[src/rtl/scan_pkg.sv]
// scan_pkg: shared constants for the matrix scan path (FSM encoding, sync bytes, matrix size, FIFO entry layout)
package scan_pkg;
  localparam logic [2:0] ST_IDLE  = 3'd0;
  localparam logic [2:0] ST_SYNC0 = 3'd1;
  localparam logic [2:0] ST_SYNC1 = 3'd2;
  localparam logic [2:0] ST_FID   = 3'd3;
  localparam logic [2:0] ST_SHI   = 3'd4;
  localparam logic [2:0] ST_SLO   = 3'd5;
  localparam logic [2:0] ST_CSUM  = 3'd6;
  localparam logic [7:0] SYNC0_DEF = 8'hFF;
  localparam logic [7:0] SYNC1_DEF = 8'hA5;
  localparam int DIMX_DEF = 31;
  localparam int DIMY_DEF = 128;
  localparam int X_W = 5;
  localparam int Y_W = 9;
  localparam int D_W = 16;
  typedef struct packed {
    logic           sof;
    logic [X_W-1:0] x;
    logic [Y_W-1:0] y;
    logic [D_W-1:0] data;
  } entry_t;
  localparam int ENTRY_W = $bits(entry_t);
endpackage

[src/rtl/scan_sample_fifo.sv]
// scan_sample_fifo: synchronous FIFO, async active-high reset.
// Ports: clk_i, rst_i, push_i/wdata_i (write), pop_i/rdata_o (show-ahead read), full_o, empty_o.
// A push on a full FIFO succeeds when a pop happens in the same cycle.
module scan_sample_fifo #(
  parameter int W     = 8,
  parameter int DEPTH = 16
) (
  input  logic         clk_i,
  input  logic         rst_i,
  input  logic         push_i,
  input  logic         pop_i,
  input  logic [W-1:0] wdata_i,
  output logic [W-1:0] rdata_o,
  output logic         full_o,
  output logic         empty_o
);
  localparam int AW = $clog2(DEPTH);
  logic [W-1:0] mem_q [DEPTH];
  logic [AW-1:0] wptr_q, rptr_q;
  logic [AW:0] cnt_q;
  logic do_push, do_pop;
  assign do_pop  = pop_i && !empty_o;
  assign do_push = push_i && (!full_o || do_pop);
  assign full_o  = cnt_q == (AW+1)'(DEPTH);
  assign empty_o = cnt_q == '0;
  assign rdata_o = mem_q[rptr_q];
  always_ff @(posedge clk_i or posedge rst_i)
    if (rst_i) begin
      wptr_q <= '0;
      rptr_q <= '0;
      cnt_q  <= '0;
    end else begin
      if (do_push) wptr_q <= wptr_q + AW'(1);
      if (do_pop) rptr_q <= rptr_q + AW'(1);
      cnt_q <= cnt_q + (AW+1)'(do_push) - (AW+1)'(do_pop);
    end
  always_ff @(posedge clk_i)
    if (do_push) mem_q[wptr_q] <= wdata_i;
endmodule

[src/rtl/scan_frame_packer.sv]
// scan_frame_packer: captures tagged ADC samples and frames them into a UART byte stream.
// Ports: clock, reset (async, active-high); head_in, sample_valid, sample_data, col_x, row_y (capture side);
//        tx_data, tx_valid, tx_ready (byte handshake); frame_cnt, overflow, coord_err, frame_err, busy (status).
// Frame: SYNC0 SYNC1 frame_cnt {hi,lo} x DIMX*DIMY [xor checksum when SCAN_PACK_CHECKSUM_EN is defined].
module scan_frame_packer
  import scan_pkg::*;
#(
  parameter int         DIMX       = DIMX_DEF,
  parameter int         DIMY       = DIMY_DEF,
  parameter int         DATA_W     = 12,
  parameter int         FIFO_DEPTH = 16,
  parameter logic [7:0] SYNC0      = SYNC0_DEF,
  parameter logic [7:0] SYNC1      = SYNC1_DEF
) (
  input  logic              clock,
  input  logic              reset,
  input  logic              head_in,
  input  logic              sample_valid,
  input  logic [DATA_W-1:0] sample_data,
  input  logic [X_W-1:0]    col_x,
  input  logic [Y_W-1:0]    row_y,
  output logic [7:0]        tx_data,
  output logic              tx_valid,
  input  logic              tx_ready,
  output logic [7:0]        frame_cnt,
  output logic              overflow,
  output logic              coord_err,
  output logic              frame_err,
  output logic              busy
);
  localparam int NCELL = DIMX * DIMY;
  localparam int IW = $clog2(NCELL + 1);
`ifdef SCAN_PACK_CHECKSUM_EN
  localparam logic [2:0] ST_END = ST_CSUM;
`else
  localparam logic [2:0] ST_END = ST_IDLE;
`endif
  logic [2:0] state_q, state_d;
  logic head_q, sof_pend_q;
  logic [IW-1:0] idx_q;
  logic [X_W-1:0] ex_q;
  logic [Y_W-1:0] ey_q;
  logic [7:0] fcnt_q;
  logic ovf_q, cerr_q, ferr_q;
  entry_t wr, rd;
  logic full, empty, push, pop, xfer, start, early, last, frame_done;
  assign wr = {sof_pend_q, col_x, row_y, D_W'(sample_data)};
  assign push = sample_valid && (!full || pop);
  assign xfer = tx_valid && tx_ready;
  assign start = state_q == ST_IDLE && !empty && rd.sof;
  // a new sof entry reaching the head mid-frame restarts the frame without consuming it
  assign early = state_q == ST_SHI && !empty && rd.sof && idx_q != '0;
  assign last = idx_q == IW'(NCELL - 1);
  // entries seen in IDLE without sof belong to no frame and are discarded
  assign pop = (state_q == ST_IDLE && !empty && !rd.sof) || (state_q == ST_SLO && xfer);
  assign busy = state_q != ST_IDLE;
  assign frame_cnt = fcnt_q;
  assign overflow = ovf_q;
  assign coord_err = cerr_q;
  assign frame_err = ferr_q;
`ifdef SCAN_PACK_CHECKSUM_EN
  logic [7:0] csum_q;
  assign frame_done = state_q == ST_CSUM && xfer;
  always_ff @(posedge clock or posedge reset)
    if (reset) csum_q <= '0;
    else if (state_q == ST_SYNC0) csum_q <= '0;
    else if (xfer && (state_q == ST_FID || state_q == ST_SHI || state_q == ST_SLO)) csum_q <= csum_q ^ tx_data;
`else
  assign frame_done = state_q == ST_SLO && xfer && last;
`endif
  scan_sample_fifo #(.W(ENTRY_W), .DEPTH(FIFO_DEPTH)) u_fifo (
    .clk_i(clock),
    .rst_i(reset),
    .push_i(push),
    .pop_i(pop),
    .wdata_i(wr),
    .rdata_o(rd),
    .full_o(full),
    .empty_o(empty)
  );
  always_comb begin
    tx_valid = 1'b1;
    tx_data = 8'h00;
    case (state_q)
      ST_SYNC0: tx_data = SYNC0;
      ST_SYNC1: tx_data = SYNC1;
      ST_FID:   tx_data = fcnt_q;
      ST_SHI: begin
        tx_valid = !empty && !early;
        tx_data = rd.data[D_W-1:8];
      end
      ST_SLO:   tx_data = rd.data[7:0];
`ifdef SCAN_PACK_CHECKSUM_EN
      ST_CSUM:  tx_data = csum_q;
`endif
      default:  tx_valid = 1'b0;
    endcase
  end
  always_comb begin
    state_d = state_q;
    case (state_q)
      ST_IDLE:  state_d = start ? ST_SYNC0 : ST_IDLE;
      ST_SYNC0: state_d = xfer ? ST_SYNC1 : ST_SYNC0;
      ST_SYNC1: state_d = xfer ? ST_FID : ST_SYNC1;
      ST_FID:   state_d = xfer ? ST_SHI : ST_FID;
      ST_SHI:   state_d = early ? ST_SYNC0 : xfer ? ST_SLO : ST_SHI;
      ST_SLO:   state_d = !xfer ? ST_SLO : last ? ST_END : ST_SHI;
`ifdef SCAN_PACK_CHECKSUM_EN
      ST_CSUM:  state_d = xfer ? ST_IDLE : ST_CSUM;
`endif
      default:  state_d = ST_IDLE;
    endcase
  end
  always_ff @(posedge clock or posedge reset)
    if (reset) begin
      state_q <= ST_IDLE;
      head_q <= 1'b0;
      sof_pend_q <= 1'b0;
      idx_q <= '0;
      ex_q <= '0;
      ey_q <= '0;
      fcnt_q <= '0;
      ovf_q <= 1'b0;
      cerr_q <= 1'b0;
      ferr_q <= 1'b0;
    end else begin
      state_q <= state_d;
      head_q <= head_in;
      // a dropped sample leaves the pending frame start for the next accepted one
      sof_pend_q <= (head_in && !head_q) || (sof_pend_q && !push);
      if (state_q == ST_SYNC0) begin
        idx_q <= '0;
        ex_q <= '0;
        ey_q <= '0;
      end else if (state_q == ST_SLO && xfer) begin
        idx_q <= idx_q + IW'(1);
        ex_q <= ex_q == X_W'(DIMX - 1) ? '0 : ex_q + X_W'(1);
        ey_q <= ex_q == X_W'(DIMX - 1) ? ey_q + Y_W'(1) : ey_q;
      end
      if (frame_done) fcnt_q <= fcnt_q + 8'd1;
      if (sample_valid && !push) ovf_q <= 1'b1;
      cerr_q <= start ? 1'b0 : cerr_q || (state_q == ST_SLO && xfer && (rd.x != ex_q || rd.y != ey_q));
      ferr_q <= start ? 1'b0 : ferr_q || early;
    end
endmodule
[config.mk]
export PLATFORM = asap7
export DESIGN_NAME = scan_frame_packer
export DESIGN_NICKNAME = d
export VERILOG_FILES = /design/src/rtl/scan_pkg.sv /design/src/rtl/scan_sample_fifo.sv /design/src/rtl/scan_frame_packer.sv
export SDC_FILE = /design/constraint.sdc
export NUM_CORES = 1
export LEC_CHECK = 0
export BUFFER_PORTS_ARGS = -buffer_cell BUFx4_ASAP7_75t_R
export CORE_ASPECT_RATIO = 2
export CORE_MARGIN = 2.5
export CORE_UTILIZATION = 60
export CORNER = BC
export DETAILED_ROUTE_END_ITERATION = 8
export PLACE_DENSITY = 0.79
export SETUP_SLACK_MARGIN = 2.0
export SLEW_MARGIN = 20
export SYNTH_ARGS = -nofsm -noshare
export SYNTH_HDL_FRONTEND = slang
export SYNTH_HIERARCHICAL = 1
export SYNTH_MINIMUM_KEEP_SIZE = 0
export SYNTH_SLANG_ARGS = --single-unit
[constraint.sdc]
# times in ps, capacitances in fF
create_clock -name clock -period 946 [get_ports clock]
set_input_delay 94.6 -clock clock [delete_from_list [all_inputs] [get_ports clock]]
set_output_delay 94.6 -clock clock [all_outputs]
set_load 2 [all_outputs]
==> impl_metrics.csv, run 1 <==
group,metric,value,unit
run_status,outcome,"finished clean",
floorplanning,core,646,um2
routing,wl,9.07,mm
power_and_ir_drop,vdd_drop_max,0.00617,V
routing,first_iter_violations,587,
synthesis,avgSynthCellArea,0.130,um2
sta,fin_crit,677,ps
sta,finalClockSkew,12.7,ps
sta,whs,20.1,ps
synthesis,synth-seq-cells,551,
clock_network,clock-sinks,551,
clock_network,cts-root-buf,"BUFx8",
setup_path,worstPathRequired,1018,ps
synthesis,synth_compound_area_share,35.2,%
clock_network,cts_setup_buffers,0,
synthesis,synthTopCellsByArea,"DFFHQNx1, AO21x1, AOI21x1",
final_layout,area_delta_synth_final,1.98,%
global_route,grt_pass1_wl,13.5,mm
global_route,grt_overflow,0,
global_route,grt_max_degree,141,
placed_design,dp_hpwl,5.39,mm
final_layout,final_core_util,61.9,%
power_and_ir_drop,power_leakage,0.211,uW
sta,maxSlewHeadroom,10.4,%
global_route,grtUsageTotal,11.1,%
power_and_ir_drop,powerDensity,12800,nW/um2
clock_network,cts_tree,"built",
synthesis,yosysSeqAreaShare,42.2,%
sta,slew_viol_final,0,
power_and_ir_drop,combPwrFrac,49.0,%
placed_design,placedCellCount,3149,
routing,ant_nets,0,
run,max-cap-violations,0,
setup_path,critPathCaptureType,"flip-flop",
final_layout,diodes,0,
clock_network,worstSkewPairLatency,79,ps
synthesis,synth-xor-area-share,1.53,%
synthesis,synth_comb_area_leader,"compound AO/OA/AOI/OAI gates",
routing,wire_per_inst,2.84,um
clock_network,clockBufferDepth,3,
clock_network,path_clk_slew,18,ps
synthesis,yosys.area.top_type,"DFFHQNx1",
placed_design,gp_congestion,0.575,
routing,num_vias,26800,
power_and_ir_drop,clkPwrFrac,11.0,%
hold_path,hold_path.class,"in -> reg",
floorplanning,io_pins,52,
synthesis,yosys.area_share.simple,11.9,%
synthesis,synthAdderAreaFrac,0.0521,%
routing,vias_per_cell,8.40,
setup_path,cpMaxStageDelayCell,"OA211x2",
power_and_ir_drop,p_sw_share,38.2,%
global_route,grt_pass1_vias,24300,
sta,period_share,71.5,%
setup_path,critPathMaxFanout,77,
sta,tightest_slew,287,ps
synthesis,syn_inst,3023,
power_and_ir_drop,power,5130,uW
floorplanning,die_area,949,um2
synthesis,synth-main-ff-cell,"DFFHQNx1",
floorplanning,initial_core_util,60.7,%
setup_path,crit_family,"compound AO/OA/AOI/OAI gates",
power_and_ir_drop,switchingPower,1960,uW
synthesis,async_flop_share,9.98,%
power_and_ir_drop,pwr-share-seq,40.0,%
sta,rsz0062_at_grt,"no",
synthesis,synth_top_area_share,36.9,%
placed_design,io_buffers,51,
sta,clock.fmax,1480,MHz
synthesis,ys_warn_count,33,
power_and_ir_drop,intPower,3170,uW
final_layout,instances_no_fill,3196,
synthesis,yosysMostFrequentCell,"AO21x1",
setup_path,startpoint_type,"flip-flop",
sta,finalHoldViolCount,0,
synthesis,yosys-top-cells-count,"AO21x1, DFFHQNx1, AOI21x1",
synthesis,netlist_area,392,um2
setup_path,cpPeakStageDelay,60,ps
setup_path,crit_buf_inv,4,
clock_network,numCtsBuffers,24,
routing,drcViolationCount,0,
synthesis,yosysUniqueCellTypes,39,
setup_path,crit_type,"reg -> reg",
clock_network,htree_levels,1,
floorplanning,fp.dieH,41.1,um
setup_path,crit_chain,"BUFx3 -> BUFx6f -> BUFx16f -> OA211x2 -> OA33x2 -> OA211x2 -> OR4x1 -> AO21x1 -> AOI21x1 -> AND3x4 -> BUFx6f -> AOI21x1 -> AO21x1",
sta,setup_tns,0,ps
clock_network,cts.hold.buffers_added,0,
sta,setup_viol,0,
clock_network,cts_resized,0,
floorplanning,die_w,23.1,um
final_layout,drive_gt1_share,17.6,%
setup_path,cp.arrival,749,ps
routing,firstDrtPassIters,4,
floorplanning,core.rowCount,133,
final_layout,layout.nets,2944,
-- cell type report --
cell class	instances	area [um2]
clock buffer	35	8.78
timing repair buffer	83	9.17
clock inverter	9	1.01
tie	83	3.63
multi-input combinational	1877	191
inverter	292	12.8
fill	3261	246
tap	266	7.76
sequential	551	165
-- power by group through the flow --
stage                     clock (uW)  sequential, uW  combinational [uW]
after floorplan                    0            2040                2260
after global placement             0            2070                2430
after detailed placement           0            2090                2470
after CTS                        565            2050                2470
after global routing             585            2080                2590
final                            566            2050                2510
-- metal layers --
| metal | track usage (%) | up-vias | wire, um | part of all wire, % |
|---|---|---|---|---|
| M7 | 0 | - | 0 | 0 |
| M4 | 1.53 | 136 | 888 | 9.8 |
| M6 | 0 | 0 | 0 | 0 |
| M1 | - | 10000 | - | - |
| M2 | 22.5 | 14900 | 2820 | 31 |
| M3 | 26.9 | 1749 | 5180 | 57 |
| M5 | 1.61 | 0 | 183 | 2.0 |
-- registers in the layout, summed over array words and instances (netlist names), 4 cells and up --
signal	count
frame_cnt	8
u_fifo/wptr_q	4
idx_q	12
u_fifo/rptr_q	4
u_fifo/mem_q	496
ey_q	9
u_fifo/cnt_q	5
ex_q	5
-- cells in the final DEF, fill, tap and decap left out, types with 4 or more instances in the layout --
cell type      n
NAND2x1      230
XNOR2x2       14
BUFx6f         8
BUFx2          6
TIEHIx1       55
AOI21x1      408
BUFx16f       25
BUFx4         51
DFFASRHQNx1   55
BUFx8          4
AOI211x1       4
INVx1        292
AO22x1         4
TIELOx1       28
OAI21x1       13
OR3x1         50
OA33x2        31
AND3x1        52
OR2x2         13
AND2x2        31
OA211x2      251
OR4x1         14
XOR2x2        20
OA21x2        22
AO21x1       577
NOR2x1       106
DFFHQNx1     496
OR5x1          7
AND4x1         9
BUFx3         21
-- cells by family (layout without fill, tap and decap cells) --
family          Yosys count  in the layout
fa+ha+maj                 1              1
xor+xnor                 37             37
simple gates            523            523
buf+inv                 592            419
flops                   551            551
compound gates         1316           1316
other cells               3             83
-- final timing paths --
path,end,startpoint,slack (ps),cells past startpoint
worst max-delay path,u_fifo/mem_q[4][4],u_fifo/rptr_q[0],269,13
worst min-delay path,head_q,head_in,20,1
worst max register to register,u_fifo/mem_q[4][4],u_fifo/rptr_q[0],269,13
worst min register to register,coord_err,coord_err,39,1
max in group asynchronous,ex_q[2],reset,839,3
min in group asynchronous,overflow,reset,36,3
-- metrics by stage --
stage	setup slack [ps]	instance area, um2
floorplan	512	395
global placement	303	389
detailed placement	297	389
CTS	298	398
global route	278	399
finish	269	399
(Power assumes the default switching activity.)
==> run 2, diff against run 1 <==
CORE_UTILIZATION = 57   (was 60)
clock period = 550 ps   (was 946 ps; I/O delays follow)
==> run 2 against run 1 <==
- sequential share of layout area shrank 0.53 points
- cell area rose by 1.3%
- power up 76%
- critical path type is now reg -> out
==> impl_metrics.csv, run 2 (same netlist as run 1, synthesis figures left out) <==
group,metric,value,unit
power_and_ir_drop,power_leakage,0.216,uW
setup_path,critPathMaxFanout,72,
final_layout,final_core_util,59.7,%
final_layout,layout_common_cells,"AO21x1, DFFHQNx1, AOI21x1",
placed_design,dp_slack,93.9,ps
setup_path,crit_type,"reg -> out",
routing,firstDrtPassIters,5,
sta,finalClockSkew,10.4,ps
final_layout,layout.nets,2983,
power_and_ir_drop,powerDensity,22300,nW/um2
setup_path,crit_cells,10,
clock_network,path_clk_slew,30,ps
routing,ant_nets,0,
clock_network,cts-root-buf,"BUFx8",
final_layout,drive_gt1_share,18.8,%
sta,setup_viol,0,
floorplanning,io_pins,52,
clock_network,worstSkewPairLatency,81,ps
final_layout,n_fill_cell,3416,
setup_path,cpPeakStageDelay,72,ps
placed_design,io_buffers,51,
sta,worst_slack,6.34,ps
run,max-cap-violations,0,
routing,wire_per_inst,2.94,um
hold_path,min_path_cells,2,
floorplanning,die_w,23.5,um
setup_path,startpoint_type,"flip-flop",
floorplanning,fp.dieH,42.1,um
setup_path,cp.arrival,489,ps
global_route,grt_pass1_wl,14.0,mm
global_route,grt_pass1_vias,24700,
placed_design,dp_hpwl,5.98,mm
sta,setup_tns,0,ps
sta,slew_viol_final,0,
final_layout,instances_no_fill,3241,
final_layout,mostFrequentLayoutCell,"AO21x1",
final_layout,largest-register,"u_fifo/mem_q",
sta,tightest_slew,247,ps
setup_path,cpMaxStageDelayCell,"OA211x2",
floorplanning,core,678,um2
global_route,grt_overflow,0,
sta,period_share,98.8,%
global_route,grt_max_degree,134,
power_and_ir_drop,vdd_drop_max,0.00701,V
setup_path,reg2reg_depth,12,
sta,maxSlewHeadroom,22.8,%
final_layout,diodes,0,
run_status,outcome,"finished clean",
routing,wl,9.53,mm
hold_path,hold_path.class,"in -> reg",
sta,fin_crit,544,ps
routing,vias_per_cell,8.51,
setup_path,critPathCaptureType,"output pin",
clock_network,htree_levels,1,
global_route,grtUsageTotal,11.1,%
routing,drcViolationCount,0,
placed_design,placedCellCount,3189,
setup_path,crit_chain,"BUFx3 -> BUFx6f -> OA211x2 -> OR3x1 -> OA211x2 -> AND2x2 -> AO21x1 -> OA21x2 -> OA21x2 -> BUFx4",
floorplanning,initial_core_util,57.8,%
floorplanning,core.rowCount,136,
setup_path,crit_family,"compound AO/OA/AOI/OAI gates",
final_layout,largest_register_ffs,496,
routing,first_iter_violations,657,
sta,clock.fmax,1840,MHz
clock_network,cts_tree,"built",
setup_path,crit_buf_inv,3,
sta,rsz0062_at_grt,"no",
routing,num_vias,27600,
final_layout,area_delta_synth_final,3.29,%
clock_network,numCtsBuffers,25,
final_layout,reg_top3,"u_fifo/mem_q: 496 flops, idx_q: 12 flops, ey_q: 9 flops",
setup_path,worstPathRequired,495,ps
placed_design,gp_congestion,0.587,
clock_network,clock-sinks,551,
sta,finalHoldViolCount,0,
clock_network,clockBufferDepth,3,
floorplanning,die_area,990,um2
[run 2: changes by cell type in the layout (fill, tap and decap cells not counted), moves of 2 or more]
cell	delta
BUFx24	+4
BUFx4f	+4
BUFx6f	+9
INVx5	-3
BUFx16f	-2
BUFx3	+25
[run 2: timing repair]
action | in CTS | in global routing
endpoints found under the hold margin | 16 | 0
resized for setup | 0 | 0
setup buffers | 0 | 1
hold buffers | 5 | 0
endpoints found under the setup margin | 0 | 1
[run 2: stage by stage]
stage | hold slack, ps | instance area (um2) | total power [uW]
after floorplan | 36.9 | 395 | 7390
after global placement | 37.8 | 392 | 7840
after detailed placement | 38.4 | 392 | 7900
after CTS | 0.0202 | 404 | 8940
after global routing | 0.572 | 405 | 9210
final | 2.33 | 405 | 9010
[run 2: final timing paths]
check,startpoint,endpoint,slack (ps)
hold / removal,row_y[4],u_fifo/mem_q[13][20],2
hold reg to reg,sof_pend_q,sof_pend_q,38
min in group asynchronous,reset,u_fifo/rptr_q[2],15
setup reg to reg,u_fifo/rptr_q[0],u_fifo/mem_q[8][7],82
setup / recovery,u_fifo/rptr_q[1],tx_data[2],6
max in group asynchronous,reset,ey_q[8],442
[run 2: layer usage]
metal	global-route usage [%]	wire (um)	part of all wire, %	up-vias
M5	2.03	231	2.4	0
M4	1.36	953	10	175
M6	0	0	0	0
M2	21.4	2810	30	15400
M1	-	-	-	10100
M3	27.8	5530	58	1862
M7	0	0	0	-
[run 2: area by class of cell]
class	instances	area [um2]	share of cell area [%]
sequential	551	165	40.9
tap	272	7.93	1.96
tie	83	3.63	0.897
clock inverter	7	0.875	0.216
clock buffer	38	10.6	2.61
timing repair buffer	121	12.5	3.09
multi-input combinational	1877	191	47.2
inverter	292	12.8	3.16
[run 2: where the power goes]
part | leakage (uW) | switching, uW | internal, uW | total (uW)
Clock | 0.0110 | 532 | 554 | 1090
Sequential | 0.0818 | 653 | 2870 | 3520
Combinational | 0.123 | 2250 | 2150 | 4400
Total | 0.216 | 3430 | 5580 | 9010
==> run 3, diff against run 2 <==
==> constraint.sdc (replaced) <==
# times in ps, capacitances in fF
create_clock -name clock -period 550 [get_ports clock]
set_input_delay 27.5 -clock clock [delete_from_list [all_inputs] [get_ports clock]]
set_output_delay 27.5 -clock clock [all_outputs]
set_load 2 [all_outputs]
==> run 3 against run 2 <==
- combinational power barely moved
- non-clock buffer count is 78 higher
- wire length grew 2.5%
- critical endpoint unchanged
==> impl_metrics.csv, run 3 (same netlist as run 1, synthesis figures left out) <==
group,metric,value,unit
run_status,outcome,"finished clean",
setup_path,cp-startpoint,"u_fifo/rptr_q[1]",
run,max-cap-violations,0,
setup_path,critPathMaxFanout,103,
final_layout,layout.nets,3060,
sta,setup_viol,0,
global_route,grt_pass1_vias,25200,
clock_network,cts_tree,"built",
clock_network,clock-sinks,551,
clock_network,cts_setup_buffers,0,
clock_network,cts-root-buf,"BUFx8",
routing,dr_wl_m4,914,um
sta,period_share,97.8,%
routing,wl,9.77,mm
sta,slew_viol_final,0,
final_layout,largest_register_ffs,496,
final_layout,layout_common_cells,"AO21x1, DFFHQNx1, AOI21x1",
final_layout,n_fill_cell,3392,
hold_path,hold_path.class,"in -> reg",
setup_path,reg2reg_depth,9,
power_and_ir_drop,powerDensity,21800,nW/um2
sta,clock.fmax,1860,MHz
floorplanning,die_w,23.5,um
placed_design,dp_hpwl,5.96,mm
routing,m2Wirelength,2.89,mm
routing,first_iter_violations,612,
final_layout,multi_input_area,191,um2
setup_path,worstSetupEndpoint,"tx_data[2]",
setup_path,critPathCaptureType,"output pin",
floorplanning,core.rowCount,136,
final_layout,reg_top3,"u_fifo/mem_q: 496 flops, idx_q: 12 flops, ey_q: 9 flops",
setup_path,startpoint_type,"flip-flop",
final_layout,diodes,0,
clock_network,clockBufferDepth,3,
sta,finalClockSkew,9.88,ps
routing,firstDrtPassIters,5,
sta,rsz0062_at_grt,"no",
final_layout,area_delta_synth_final,4.41,%
setup_path,worstPathRequired,523,ps
setup_path,rrSetupSlack,64,ps
setup_path,regToRegEndpoint,"coord_err",
placed_design,gp_congestion,0.582,
clock_network,path_clk_slew,29,ps
routing,drcViolationCount,0,
setup_path,crit_type,"reg -> out",
routing,top_layer,"M5",
floorplanning,core,678,um2
routing,routed-wl-m3,5.70,mm
routing,ant_nets,0,
global_route,grt_max_degree,132,
sta,setup_tns,0,ps
clock_network,worstSkewPairLatency,77,ps
floorplanning,die_area,990,um2
floorplanning,initial_core_util,57.8,%
floorplanning,io_pins,52,
routing,vias_per_cell,8.38,
placed_design,io_buffers,51,
floorplanning,fp.dieH,42.1,um
clock_network,numCtsBuffers,24,
routing,wire_per_inst,2.94,um
global_route,grt_overflow,0,
global_route,grtUsageTotal,11.4,%
setup_path,cp.arrival,510,ps
final_layout,largest-register,"u_fifo/mem_q",
final_layout,seqCellArea,165,um2
power_and_ir_drop,power_leakage,0.218,uW
global_route,grt_pass1_wl,14.4,mm
routing,num_vias,27800,
sta,fin_crit,538,ps
final_layout,drive_gt1_share,20.8,%
sta,finalHoldViolCount,0,
power_and_ir_drop,vdd_drop_max,0.00880,V
sta,tightest_slew,267,ps
setup_path,reg2reg_from,"u_fifo/rptr_q[1]",
clock_network,htree_levels,1,
power_and_ir_drop,power,8930,uW
hold_path,min_path_cells,5,
final_layout,mostFrequentLayoutCell,"AO21x1",
sta,maxSlewHeadroom,16.5,%
-- run 3: cell types whose count changed in the layout (fill, tap and decap cells not counted), sizes merged --
cell     change
CKINVDC      -1
BUF         +78
-- run 3: worst max-delay path, stage by stage (launching register included) --
cell,delay (ps)
DFFASRHQNx1,89
BUFx6f,33
BUFx6f,36
OA211x2,68
OR3x1,21
OA211x2,30
AND2x2,16
AO21x1,19
OA21x2,19
OA21x2,12
BUFx4,19
-- run 3: worst min-delay path by stage --
stage / startpoint / endpoint / slack, ps
final: sample_data[11] / u_fifo/mem_q[8][11] / 1
after global routing: sample_data[11] / u_fifo/mem_q[8][11] / 0.8
after detailed placement: head_in / head_q / 35
after global placement: head_in / head_q / 35
after CTS: sample_data[10] / u_fifo/mem_q[8][10] / 0.9
after floorplan: head_in / head_q / 18
-- run 3: routing by layer --
layer  GRT usage, %  vias up
M7                0        -
M6                0        0
M5             2.23        0
M4             1.18      159
M3             28.7     1940
M2             22.1    15400
M1                -    10300
-- run 3: power breakdown --
part | switching, uW | internal (uW)
Sequential | 660 | 2870
Clock | 514 | 467
Combinational | 2250 | 2170
-- run 3: repair_timing --
item                                   in CTS  in global routing
gates resized for setup                     0                  0
endpoints found under the hold margin     451                  1
hold buffers                               84                  1
-- run 3: through the flow --
step	hold slack, ps	worst slack, ps	cell area [um2]	instances	utilization [%]
floorplan	17.5	116	395	3103	-
global placement	35.1	83.6	393	3188	57.9
detailed placement	35.3	75.9	393	3188	57.9
CTS	0.885	44.2	409	3316	60.2
global route	0.796	9.80	409	3318	60.3
finish	1.12	12.2	409	3318	60.3
-- run 3: area by class of cell --
cell class                 count  area share, %
clock inverter                 6          0.114
sequential                   551           40.5
clock buffer                  38           2.24
multi-input combinational   1877           46.7
timing repair buffer         199           4.56
tie                           83          0.888
inverter                     292           3.13
tap                          272           1.94
